==> src/rtl/tag_free_pool.sv <==
// Circular FIFO pool of free instruction tags: dispatch pops from the head, commit pushes to the tail.
// Optional macro TAG_POOL_DUP_CHECK_EN adds a free_map that rejects duplicate frees.
module tag_free_pool #(
   parameter int unsigned WIDTH        = 5,
   parameter int unsigned DEPTH        = 32,
   parameter int unsigned ADDRESSWIDTH = 6
) (
   input  logic                    clock,
   input  logic                    reset,
   input  logic                    alloc_req,
   output logic [WIDTH-1:0]        alloc_tag,
   output logic                    alloc_valid,
   input  logic                    free_req,
   input  logic [WIDTH-1:0]        free_tag,
   output logic [ADDRESSWIDTH-1:0] count,
   output logic                    empty,
   output logic                    full,
   output logic                    overflow_err,
   output logic                    dup_err
);

   logic [WIDTH-1:0]        entry [DEPTH];
   logic [WIDTH-1:0]        rd_ptr;
   logic [WIDTH-1:0]        wr_ptr;
   logic [ADDRESSWIDTH-1:0] count_nxt;
   logic                    pop;
   logic                    push;
   logic                    dup_hit;
   logic                    ovf_hit;

   // Show-ahead head of the pool; no bypass of a same-cycle free.
   assign alloc_tag   = entry[rd_ptr];
   assign alloc_valid = !empty;
   assign pop         = alloc_req && !empty;

`ifdef TAG_POOL_DUP_CHECK_EN
   logic [DEPTH-1:0] free_map;

   // A free of the tag leaving this same cycle is legal even though its bit is still set.
   assign dup_hit = free_req && free_map[free_tag] && !(pop && (free_tag == alloc_tag));
   assign push    = free_req && !dup_hit && (!full || pop);

   always_ff @(posedge clock or posedge reset) begin
      if (reset) begin
         free_map <= '1;
      end else begin
         if (pop)  free_map[alloc_tag] <= 1'b0;
         if (push) free_map[free_tag]  <= 1'b1;
      end
   end
`else
   assign dup_hit = 1'b0;
   assign push    = free_req && (!full || pop);
`endif

   // Duplicate rejection takes priority, so a dropped duplicate never reports overflow.
   assign ovf_hit = free_req && !dup_hit && full && !pop;

   always_comb begin
      count_nxt = count;
      if (push && !pop)      count_nxt = count + ADDRESSWIDTH'(1);
      else if (pop && !push) count_nxt = count - ADDRESSWIDTH'(1);
   end

   always_ff @(posedge clock or posedge reset) begin
      if (reset) begin
         for (int unsigned i = 0; i < DEPTH; i++) begin
            entry[i] <= WIDTH'(i);
         end
      end else if (push) begin
         entry[wr_ptr] <= free_tag;
      end
   end

   always_ff @(posedge clock or posedge reset) begin
      if (reset) begin
         rd_ptr       <= '0;
         wr_ptr       <= '0;
         count        <= ADDRESSWIDTH'(DEPTH);
         empty        <= 1'b0;
         full         <= 1'b1;
         overflow_err <= 1'b0;
         dup_err      <= 1'b0;
      end else begin
         if (pop)  rd_ptr <= rd_ptr + WIDTH'(1);
         if (push) wr_ptr <= wr_ptr + WIDTH'(1);
         count        <= count_nxt;
         empty        <= (count_nxt == '0);
         full         <= (count_nxt == ADDRESSWIDTH'(DEPTH));
         overflow_err <= ovf_hit;
         dup_err      <= dup_hit;
      end
   end

endmodule

==> config.mk <==
export PLATFORM = ihp-sg13g2
export DESIGN_NAME = tag_free_pool
export DESIGN_NICKNAME = d
export VERILOG_FILES = /design/src/rtl/tag_free_pool.sv
export SDC_FILE = /design/constraint.sdc
export NUM_CORES = 1
export LEC_CHECK = 0
export ABC_AREA = 1
export BUFFER_PORTS_ARGS = -buffer_cell sg13g2_buf_2
export CAP_MARGIN = 20
export CORE_MARGIN = 30
export CORE_UTILIZATION = 55
export CTS_CLUSTER_SIZE = 4
export DETAILED_ROUTE_END_ITERATION = 12
export GPL_TIMING_DRIVEN = 0
export MAX_ROUTING_LAYER = Metal4
export PLACE_DENSITY = 0.78
export SLEW_MARGIN = 25
export SYNTH_ARGS = -nofsm -noshare
export SYNTH_HDL_FRONTEND = slang
export SYNTH_SLANG_ARGS = --single-unit
export TNS_END_PERCENT = 30
==> constraint.sdc <==
create_clock -name clock -period 3.86 [get_ports clock]
set_input_delay 0.579 -clock clock [delete_from_list [all_inputs] [get_ports clock]]
set_output_delay 0.579 -clock clock [all_outputs]
set_load 0.01 [all_outputs]
==> results of run 1 <==
-- worst register-to-register path: cells and delay by family, from the launching register on --
| kind | cells | stage delay (ps) |
|---|---|---|
| buf+inv | 3 | 290 |
| simple gates | 4 | 650 |
| flops | 1 | 210 |
| compound gates | 2 | 290 |
-- layout make-up --
type | instances | area, um2 | share of cell area
Timing Repair Buffer | 117 | 882 | 0.0480
Clock buffer | 49 | 1500 | 0.0819
Buffer | 82 | 844 | 0.0459
Tie cell | 1 | 7.26 | 0.000395
Sequential cell | 179 | 8770 | 0.478
Clock inverter | 13 | 70.8 | 0.00385
Inverter | 56 | 312 | 0.0170
Multi-Input combinational cell | 697 | 5970 | 0.325
-- power by group --
| part | switching, W | internal (W) |
|---|---|---|
| registers | 0.000261 | 0.00361 |
| clock network | 0.000612 | 0.00124 |
| logic | 0.00139 | 0.000801 |
-- cells in the final DEF, fill, tap and decap left out, types with 8 or more instances in the layout --
cell / count
sg13g2_buf_2: 38
sg13g2_a21oi_1: 40
sg13g2_nand2_1: 267
sg13g2_xnor2_1: 8
sg13g2_buf_16: 16
sg13g2_o21ai_1: 180
sg13g2_nand3_1: 72
sg13g2_nand4_1: 17
sg13g2_buf_1: 133
sg13g2_buf_4: 27
sg13g2_nor2_1: 15
sg13g2_a22oi_1: 8
sg13g2_buf_8: 34
sg13g2_dfrbpq_1: 179
sg13g2_nand2b_1: 67
sg13g2_inv_1: 67
-- sequential cells by signal, indices dropped and copies added (netlist names) --
signal        flops
entry           160
count             6
empty             1
full              1
wr_ptr            5
rd_ptr            5
overflow_err      1
-- kinds of logic (layout without fill, tap and decap cells) --
kind of cell	count (synthesis)	after routing
buffers and inverters	138	317
AO/OA/AOI/OAI	230	230
XOR/XNOR	8	8
other	1	1
AND/OR/NAND/NOR	459	459
flip-flops	179	179
-- stage by stage --
stage          instances  hold slack, ps
6_report            1194             286
5_1_grt             1194             295
4_1_cts             1194             287
3_5_place_dp        1132             278
3_3_place_gp        1033             274
2_1_floorplan       1015             265
-- per-layer routing --
metal,vias up,track usage,routed length [um]
Metal2,3795,0.232,18000
Metal5,-,-,0
Metal3,343,0.148,16300
Metal4,0,0.00512,2530
Metal1,3824,-,-
-- path summary, 6_finish.rpt --
kind	startpoint	to	slack (ps)	cells after the start
worst max-delay path	rd_ptr[1]$_DFFE_PP0P_	alloc_tag[3]	1070	14
worst min-delay path	entry[116]$_DFFE_PP0P_	entry[116]$_DFFE_PP0P_	290	2
worst max register to register	empty$_DFF_PP0_	entry[94]$_DFFE_PP0P_	2280	9
worst min register to register	entry[116]$_DFFE_PP0P_	entry[116]$_DFFE_PP0P_	290	2
max in group asynchronous	reset	entry[14]$_DFFE_PP1P_	2390	7
min in group asynchronous	reset	entry[108]$_DFFE_PP1P_	760	4
==> impl_metrics.csv, run 1 <==
group,metric,value,unit
routing,detail_route.drc_violations,0,
finish,nNetsFinal,1192,
timing,finalCriticalPeriod,2790,ps
logic_synthesis,yosys-top-cells-area,"sg13g2_dfrbpq_1 (55%), sg13g2_nand2_1 (12%), sg13g2_o21ai_1 (10%)",
critical_path,crit_slowest_cell,"sg13g2_buf_1",
logic_synthesis,yosysSeqAreaShare,0.551,
grt,grt_pass1_wl,55300,um
finish,utilization,0.652,
critical_path,critical_path_peak_fanout,8,
finish,final_layout_size_suffix_gt1_frac,0.111,
finish,final.fill_count,1400,
place,place_hpwl,27800,um
die,rows,44,
logic_synthesis,yosys-mux-area-fraction,0,
grt,grt_start_max_net_pins,17,
die,io-pin-count,25,
clock_tree,cts_inserted_buffers,49,
clock_tree,postCtsHoldBufs,0,
logic_synthesis,synth-compound-area-share,0.133,
place,place_worst_setup_slack,1540,ps
critical_path,worstSetupStartpointType,"flop",
logic_synthesis,syn-mean-instance-area,15.7,um2
clock_tree,post_cts_setup_buffer_count,0,
clock_tree,clkTransAtPathRegs,30,ps
place,routabilityCongestion,0.581,
pwr,finalPower,0.00792,W
logic_synthesis,netlist_top_cells_count,"sg13g2_nand2_1 (267), sg13g2_o21ai_1 (180), sg13g2_dfrbpq_1 (179), sg13g2_nand3_1 (72), sg13g2_nand2b_1 (67)",
worst_hold_path,min_delay_worst_type,"reg2reg",
timing,unrepaired_setup_endpoints_after_global_routing,"no",
place,placement.cell_area,0.0168,mm2
routing,first_pass_iters,4,
die,design.die.area,0.0529,mm2
clock_tree,clkSinkCount,179,
routing,wl_per_cell,30.9,um
critical_path,path_delay_family,"buffers and inverters",
logic_synthesis,ys_warnings,1,
logic_synthesis,post_synthesis_cell_type_count,27,
routing,post_drt_via_cell_ratio,6.67,
finish,area_delta_synth_final,15.4,%
die,core-area,0.0282,mm2
die,die_x,230,um
logic_synthesis,post_synth_instance_area,0.0159,mm2
critical_path,cp.buffers_inverters,7,
timing,worstMarginPinSlew,506,ps
critical_path,criticalPathCategory,"reg2out",
timing,setup_total_negative_slack,0,ps
clock_tree,max-clock-path-buffers,3,
critical_path,timing.critical_path.slowest_cell_delay,230,ps
timing,drv_fanout,1,
timing,post-route-period-util,0.724,
die,initial_utilization,0.564,
timing,fin_ws,1070,ps
routing,first_iter_violations,657,
pwr,static-leakage-power,728,nW
critical_path,cp-end-kind,"output pin",
run_status,outcome,"finished, violations left",
place,numPortBuffers,18,
finish,final_area,0.0184,mm2
die,tap_cells,0,
grt,gr-usage-all-layers,0.130,
die,die_height,230,um
timing,report.final.setup_viol,0,
pwr,power.ir.vdd_worst,0.00705,V
timing,fmax,358,MHz
routing,detailroute.via_count,7962,
logic_synthesis,synth-main-ff-cell,"sg13g2_dfrbpq_1",
logic_synthesis,synth.ff_latch_count,179,
run_status,failed_checks,"fanout limit",
grt,grt_antenna_before_repair,0,
logic_synthesis,yosysTopAreaCellShare,0.551,
timing,drv_slew,0,
logic_synthesis,post_synth_xor_area_fraction,0.00730,
timing,final_hold_fails,0,
logic_synthesis,synthMostInstantiatedCell,"sg13g2_nand2_1",
clock_tree,worstSkewPairLatency,380,ps
grt,grt_overflow_total,0,
logic_synthesis,syn_inst,1015,
critical_path,critical_path.cell_chain,"buf_1 > nand2_1 > inv_2 > buf_4 > buf_1 > buf_8 > buf_1 > nand2_1 > nand3_1 > nand3_1 > nand2_1 > nand2_1 > nand2_1 > buf_2",
logic_synthesis,largest_family_of_logic_cells_by_synthesized_area,"simple AND/OR/NAND/NOR gates",
logic_synthesis,cell_accounting_for_the_most_synthesized_area,"sg13g2_dfrbpq_1",
clock_tree,clockRootBuffer,"sg13g2_buf_8",
routing,ant_nets,0,
timing,slew_headroom,0.798,
routing,detail_route.wirelength,36900,um
flow_run,timing.max_cap.violations,0,
critical_path,worst_ep_required_time,3280,ps
clock_tree,cts_tree,"done",
clock_tree,maximum_level_of_the_cts_h_tree,5,
grt,first_global_vias,7611,
critical_path,worstPathArrival,2210,ps
timing,finClkSkew,5.43,ps
finish,antenna-diode-count,0,
clock_tree,post_cts.resized_instances,0,
logic_synthesis,yosys.area_share.simple,0.235,
critical_path,critical-path-top-cell-by-count,"sg13g2_nand2_1",
logic_synthesis,syn_nets,1024,
pwr,power.density_cell_area,431,mW/mm2
Note: power is estimated with default switching activity, not from simulation.
==> inputs of run 2 (changes only) <==
==> constraint.sdc (replaced) <==
create_clock -name clock -period 2.45 [get_ports clock]
set_input_delay 0.3675 -clock clock [delete_from_list [all_inputs] [get_ports clock]]
set_output_delay 0.3675 -clock clock [all_outputs]
set_load 0.01 [all_outputs]
==> impl_metrics.csv, run 2 (synthesis results as in run 1) <==
group,metric,value,unit
run_status,outcome,"finished, violations left",
run_status,failed_checks,"fanout limit",
timing,setup_total_negative_slack,0,ps
critical_path,crit_slowest_cell,"sg13g2_dfrbpq_1",
flow_run,timing.max_cap.violations,0,
pwr,power.ir.vdd_worst,0.00969,V
timing,drv_slew,0,
timing,finClkSkew,5.99,ps
critical_path,worstPathArrival,1960,ps
routing,detailroute.via_count,8068,
place,dp.cells,1131,
die,tap_cells,0,
routing,wl_per_cell,31.2,um
clock_tree,max-clock-path-buffers,3,
worst_hold_path,timing.hold.worst_path_depth,3,
die,io-pin-count,25,
pwr,power_frac_comb,0.278,
finish,largestRegisters,"entry (160), count (6)",
critical_path,cp-end-kind,"output pin",
timing,drv_fanout,1,
critical_path,path_delay_family,"buffers and inverters",
finish,area_delta_synth_final,15.5,%
grt,grt_overflow_total,0,
timing,slew_headroom,0.790,
die,die_height,230,um
critical_path,worstSetupPathDepth,13,
place,place_hpwl,28000,um
die,initial_utilization,0.564,
clock_tree,cts_tree,"done",
critical_path,critical-path-top-cell-by-count,"sg13g2_buf_2",
critical_path,r2r.worst_path.cells,9,
pwr,finalPower,0.0125,W
pwr,cell_internal_pwr,0.00892,W
finish,layout.cells.most_common_list,"sg13g2_nand2_1 (266), sg13g2_o21ai_1 (180), sg13g2_dfrbpq_1 (179), sg13g2_buf_1 (126), sg13g2_nand3_1 (72)",
finish,register_ranked_first_by_flip_flop_count,"entry",
die,rows,44,
critical_path,critical_path.cell_chain,"buf_2 > buf_2 > buf_2 > buf_2 > buf_2 > a21oi_1 > o21ai_1 > nand4_1 > nand3_1 > nand2_1 > nand2_1 > nand2_1 > buf_2",
clock_tree,post_cts.resized_instances,2,
pwr,switchingPower,0.00359,W
routing,post_drt_via_cell_ratio,6.76,
critical_path,worst_ep_required_time,2080,ps
routing,ant_nets,0,
finish,final_layout_size_suffix_gt1_frac,0.117,
routing,first_iter_violations,584,
routing,first_pass_iters,5,
clock_tree,cts_inserted_buffers,49,
pwr,static-leakage-power,730,nW
grt,grt_pass1_wl,55400,um
die,core-area,0.0282,mm2
die,design.die.area,0.0529,mm2
critical_path,timing.critical_path.slowest_cell_delay,170,ps
critical_path,worstSetupStartpointType,"flop",
finish,utilization,0.652,
timing,finalCriticalPeriod,2320,ps
grt,first_global_vias,7602,
clock_tree,clockRootBuffer,"sg13g2_buf_8",
place,placement.cell_area,0.0168,mm2
timing,post-route-period-util,0.949,
critical_path,cp.buffers_inverters,6,
clock_tree,clkSinkCount,179,
pwr,power.density_cell_area,681,mW/mm2
timing,report.final.setup_viol,0,
worst_hold_path,min_delay_worst_type,"in2reg",
timing,unrepaired_setup_endpoints_after_global_routing,"no",
timing,fmax,430,MHz
place,routabilityCongestion,0.584,
timing,final_hold_fails,0,
critical_path,criticalPathCategory,"reg2out",
die,die_x,230,um
finish,final_area,0.0184,mm2
finish,max_reg_flops,160,
clock_tree,clkTransAtPathRegs,30,ps
clock_tree,worstSkewPairLatency,380,ps
finish,post_layout_nonfiller_instances,1193,
clock_tree,maximum_level_of_the_cts_h_tree,5,
finish,nNetsFinal,1191,
grt,grt_antenna_before_repair,0,
place,numPortBuffers,18,
pwr,power.share.switching,0.287,
pwr,power_frac_seq,0.488,
clock_tree,post_cts_setup_buffer_count,0,
routing,detail_route.drc_violations,0,
timing,worstMarginPinSlew,527,ps
pwr,pwr-share-clk,0.234,
finish,antenna-diode-count,0,
routing,detail_route.wirelength,37200,um
grt,grt_start_max_net_pins,17,
finish,most_common_library_cell_in_the_layout_ignoring_fill_and_taps,"sg13g2_nand2_1",
critical_path,critical_path_peak_fanout,8,
finish,final.fill_count,1397,
clock_tree,postCtsHoldBufs,0,
grt,gr-usage-all-layers,0.130,
==> run 2: cell count changes in the layout (fill, tap and decap cells not counted) <==
cell            delta
sg13g2_buf_2       +6
sg13g2_nand2_1     -1
sg13g2_inv_2       +1
sg13g2_inv_1       -1
sg13g2_buf_1       -7
sg13g2_nand2_2     +1
==> run 2: final cells by class <==
class / instances / area (um2) / area share
Timing Repair Buffer: 116 / 885 / 0.0482
Inverter: 56 / 314 / 0.0171
Sequential cell: 179 / 8770 / 0.477
Clock inverter: 13 / 70.8 / 0.00385
Multi-Input combinational cell: 697 / 5980 / 0.325
Clock buffer: 49 / 1500 / 0.0819
Tie cell: 1 / 7.26 / 0.000395
Buffer: 82 / 844 / 0.0459
==> run 2: layer usage <==
layer / GRT usage / wire, um
Metal2: 0.232 / 17500
Metal3: 0.148 / 16700
Metal4: 0.00579 / 3020
Metal5: - / 0
==> run 2: stage by stage <==
step | setup slack [ps] | hold WS [ps]
floorplan | 328 | 265
global placement | -354 | 274
detailed placement | 316 | 279
CTS | 7.00 | 208
global route | 0.233 | 219
finish | 126 | 230
==> run 2: path summary, 6_finish.rpt <==
| check | start | end | slack, ps |
|---|---|---|---|
| min | free_req | overflow_err$_DFF_PP0_ | 230 |
| min reg2reg | entry[158]$_DFFE_PP0P_ | entry[158]$_DFFE_PP0P_ | 290 |
| max reg2reg | empty$_DFF_PP0_ | entry[129]$_DFFE_PP0P_ | 900 |
| max in group asynchronous | reset | entry[30]$_DFFE_PP1P_ | 1070 |
| min in group asynchronous | reset | entry[58]$_DFFE_PP0P_ | 590 |
| max | rd_ptr[0]$_DFFE_PP0P_ | alloc_tag[3] | 130 |
==> run 2: worst min-delay path, cell delays in order <==
cell	delay (ps)
sg13g2_buf_2	80
sg13g2_inv_1	70
sg13g2_nor3_1	50
==> run 2: power groups by stage <==
stage / registers [W] / clock network (W) / logic [W]
6_report: 0.00611 / 0.00293 / 0.00348
5_1_grt: 0.00618 / 0.00305 / 0.00379
4_1_cts: 0.00610 / 0.00292 / 0.00339
3_5_place_dp: 0.00613 / 0 / 0.00334
2_1_floorplan: 0.00602 / 0 / 0.00219
3_3_place_gp: 0.00612 / 0 / 0.00307
==> inputs of run 3 (changes only) <==
--- a/config.mk
+++ b/config.mk
@@ -15,6 +15,7 @@
 export GPL_TIMING_DRIVEN = 0
 export MAX_ROUTING_LAYER = Metal4
 export PLACE_DENSITY = 0.78
+export RECOVER_POWER = 25
 export SLEW_MARGIN = 25
 export SYNTH_ARGS = -nofsm -noshare
 export SYNTH_HDL_FRONTEND = slang
==> impl_metrics.csv, run 3 (synthesis results as in run 1) <==
group,metric,value,unit
run_status,outcome,"finished, violations left",
run_status,failed_checks,"fanout limit",
pwr,power.share.switching,0.287,
finish,register_ranked_first_by_flip_flop_count,"entry",
timing,unrepaired_setup_endpoints_after_global_routing,"no",
timing,worstMarginPinSlew,494,ps
clock_tree,cts_tree,"done",
clock_tree,clockRootBuffer,"sg13g2_buf_8",
routing,post_drt_via_cell_ratio,6.79,
routing,ant_nets,0,
critical_path,critical_path_peak_fanout,8,
clock_tree,maximum_level_of_the_cts_h_tree,5,
flow_run,timing.max_cap.violations,0,
routing,first_pass_iters,8,
clock_tree,clkTransAtPathRegs,30,ps
routing,detail_route.wirelength,37200,um
finish,multi_input_combinational_cell_area,0.00597,mm2
die,rows,44,
worst_hold_path,min_delay_worst_type,"in2reg",
grt,gr-usage-all-layers,0.130,
pwr,power.ir.vdd_worst,0.00968,V
die,initial_utilization,0.564,
die,io-pin-count,25,
routing,total_length_of_routed_metal3_wires,16700,um
place,routabilityCongestion,0.584,
finish,area_delta_synth_final,15.4,%
grt,grt_antenna_before_repair,0,
timing,drv_slew,0,
finish,layout.cells.most_common_list,"sg13g2_nand2_1 (266), sg13g2_o21ai_1 (180), sg13g2_dfrbpq_1 (179), sg13g2_buf_1 (126), sg13g2_nand3_1 (72)",
timing,finalCriticalPeriod,2350,ps
grt,grt_pass1_wl,55400,um
routing,first_iter_violations,576,
routing,dr_wl_metal4,2990,um
finish,most_common_library_cell_in_the_layout_ignoring_fill_and_taps,"sg13g2_nand2_1",
timing,fin_ws,101,ps
timing,final_hold_fails,0,
timing,report.final.setup_viol,0,
pwr,pwr-share-clk,0.234,
finish,final.fill_count,1399,
pwr,power.density_cell_area,682,mW/mm2
pwr,power_frac_comb,0.278,
critical_path,cp-end-kind,"output pin",
routing,wl_per_cell,31.2,um
timing,slew_headroom,0.803,
pwr,static-leakage-power,730,nW
critical_path,worstPathArrival,1980,ps
die,die_height,230,um
grt,grt_overflow_total,0,
pwr,switchingPower,0.00359,W
place,place_hpwl,28000,um
die,core-area,0.0282,mm2
pwr,power_frac_seq,0.488,
clock_tree,cts_inserted_buffers,49,
die,die_x,230,um
pwr,cell_internal_pwr,0.00892,W
critical_path,worst_ep_required_time,2080,ps
routing,detail_route.drc_violations,0,
grt,first_global_vias,7602,
finish,final_layout_size_suffix_gt1_frac,0.115,
grt,grt_start_max_net_pins,17,
critical_path,criticalPathCategory,"reg2out",
clock_tree,worstSkewPairLatency,380,ps
timing,fmax,426,MHz
routing,detailroute.via_count,8098,
clock_tree,clkSinkCount,179,
die,design.die.area,0.0529,mm2
timing,setup_total_negative_slack,0,ps
clock_tree,max-clock-path-buffers,3,
timing,post-route-period-util,0.959,
timing,finClkSkew,6.91,ps
critical_path,worstSetupStartpointType,"flop",
die,tap_cells,0,
place,place_worst_setup_slack,316,ps
place,numPortBuffers,18,
finish,nNetsFinal,1191,
finish,largestRegisters,"entry (160), count (6)",
finish,antenna-diode-count,0,
routing,wl_metal2,17400,um
finish,max_reg_flops,160,
timing,drv_fanout,1,
finish,area_occupied_by_registers,0.00877,mm2
[run 3: cell types whose count changed in the layout (fill, tap and decap cells not counted)]
cell and change:
sg13g2_a21oi_1 +1, sg13g2_a21oi_2 -1, sg13g2_inv_1 +1, sg13g2_inv_2 -1, sg13g2_nor2_1 +1, sg13g2_nor2_2 -1
[run 3: final cells by class]
cell class / count / area share
flip-flops and latches: 179 / 0.478
inverters: 56 / 0.0170
multi-input cells: 697 / 0.325
tie cells: 1 / 0.000395
clock inverters: 13 / 0.00385
repair buffers: 116 / 0.0482
plain buffers: 82 / 0.0460
clock buffers: 49 / 0.0819
[run 3: worst max-delay path, stage by stage (launching register included)]
cell and delay (ps):
sg13g2_dfrbpq_1 170, sg13g2_buf_2 100, sg13g2_buf_2 100, sg13g2_buf_2 160, sg13g2_buf_2 140, sg13g2_buf_2 170, sg13g2_a21oi_1 90, sg13g2_o21ai_1 80
sg13g2_nand4_1 150, sg13g2_nand3_1 100, sg13g2_nand2_1 100, sg13g2_nand2_1 50, sg13g2_nand2_1 80, sg13g2_buf_2 100
[run 3: per-layer routing]
| layer | track usage | vias to the layer above | share of wire |
|---|---|---|---|
| Metal4 | 0.00579 | 0 | 0.081 |
| Metal2 | 0.232 | 3877 | 0.47 |
| Metal3 | 0.148 | 398 | 0.45 |
| Metal5 | - | - | 0 |
| Metal1 | - | 3823 | - |
[run 3: final timing paths]
| check | startpoint | end | slack (ps) | cells past startpoint |
|---|---|---|---|---|
| worst max register to register | empty$_DFF_PP0_ | entry[59]$_DFFE_PP1P_ | 770 | 9 |
| worst min-delay path | free_req | overflow_err$_DFF_PP0_ | 210 | 3 |
| min in group asynchronous | reset | entry[58]$_DFFE_PP0P_ | 610 | 4 |
| worst max-delay path | rd_ptr[0]$_DFFE_PP0P_ | alloc_tag[3] | 100 | 13 |
| max in group asynchronous | reset | entry[30]$_DFFE_PP1P_ | 1070 | 7 |
| worst min register to register | entry[158]$_DFFE_PP0P_ | entry[158]$_DFFE_PP0P_ | 290 | 2 |
[run 3: power groups by stage]
stage / sequential, W / combinational (W) / clock, W
6_report: 0.00611 / 0.00348 / 0.00292
5_1_grt: 0.00618 / 0.00379 / 0.00305
4_1_cts: 0.00610 / 0.00339 / 0.00292
3_5_place_dp: 0.00613 / 0.00334 / 0
3_3_place_gp: 0.00612 / 0.00307 / 0
2_1_floorplan: 0.00602 / 0.00219 / 0
[run 3: repair_timing]
| item | 4_1_cts | 5_1_grt |
|---|---|---|
| setup buffers | 0 | 0 |
| hold buffers | 0 | 0 |
| gates resized for setup | 2 | 5 |
| endpoints found under the setup margin | 4 | 5 |
[run 3: per-stage QoR]
step	total power, W	instance area (um2)	utilization	hold slack [ps]	cells
6_report	0.0125	18400	0.651	207	1193
5_1_grt	0.0130	18400	0.651	190	1193
2_1_floorplan	0.00821	15900	-	265	1015
3_3_place_gp	0.00919	16100	0.570	274	1033
4_1_cts	0.0124	18400	0.651	208	1193
3_5_place_dp	0.00947	16800	0.595	279	1131
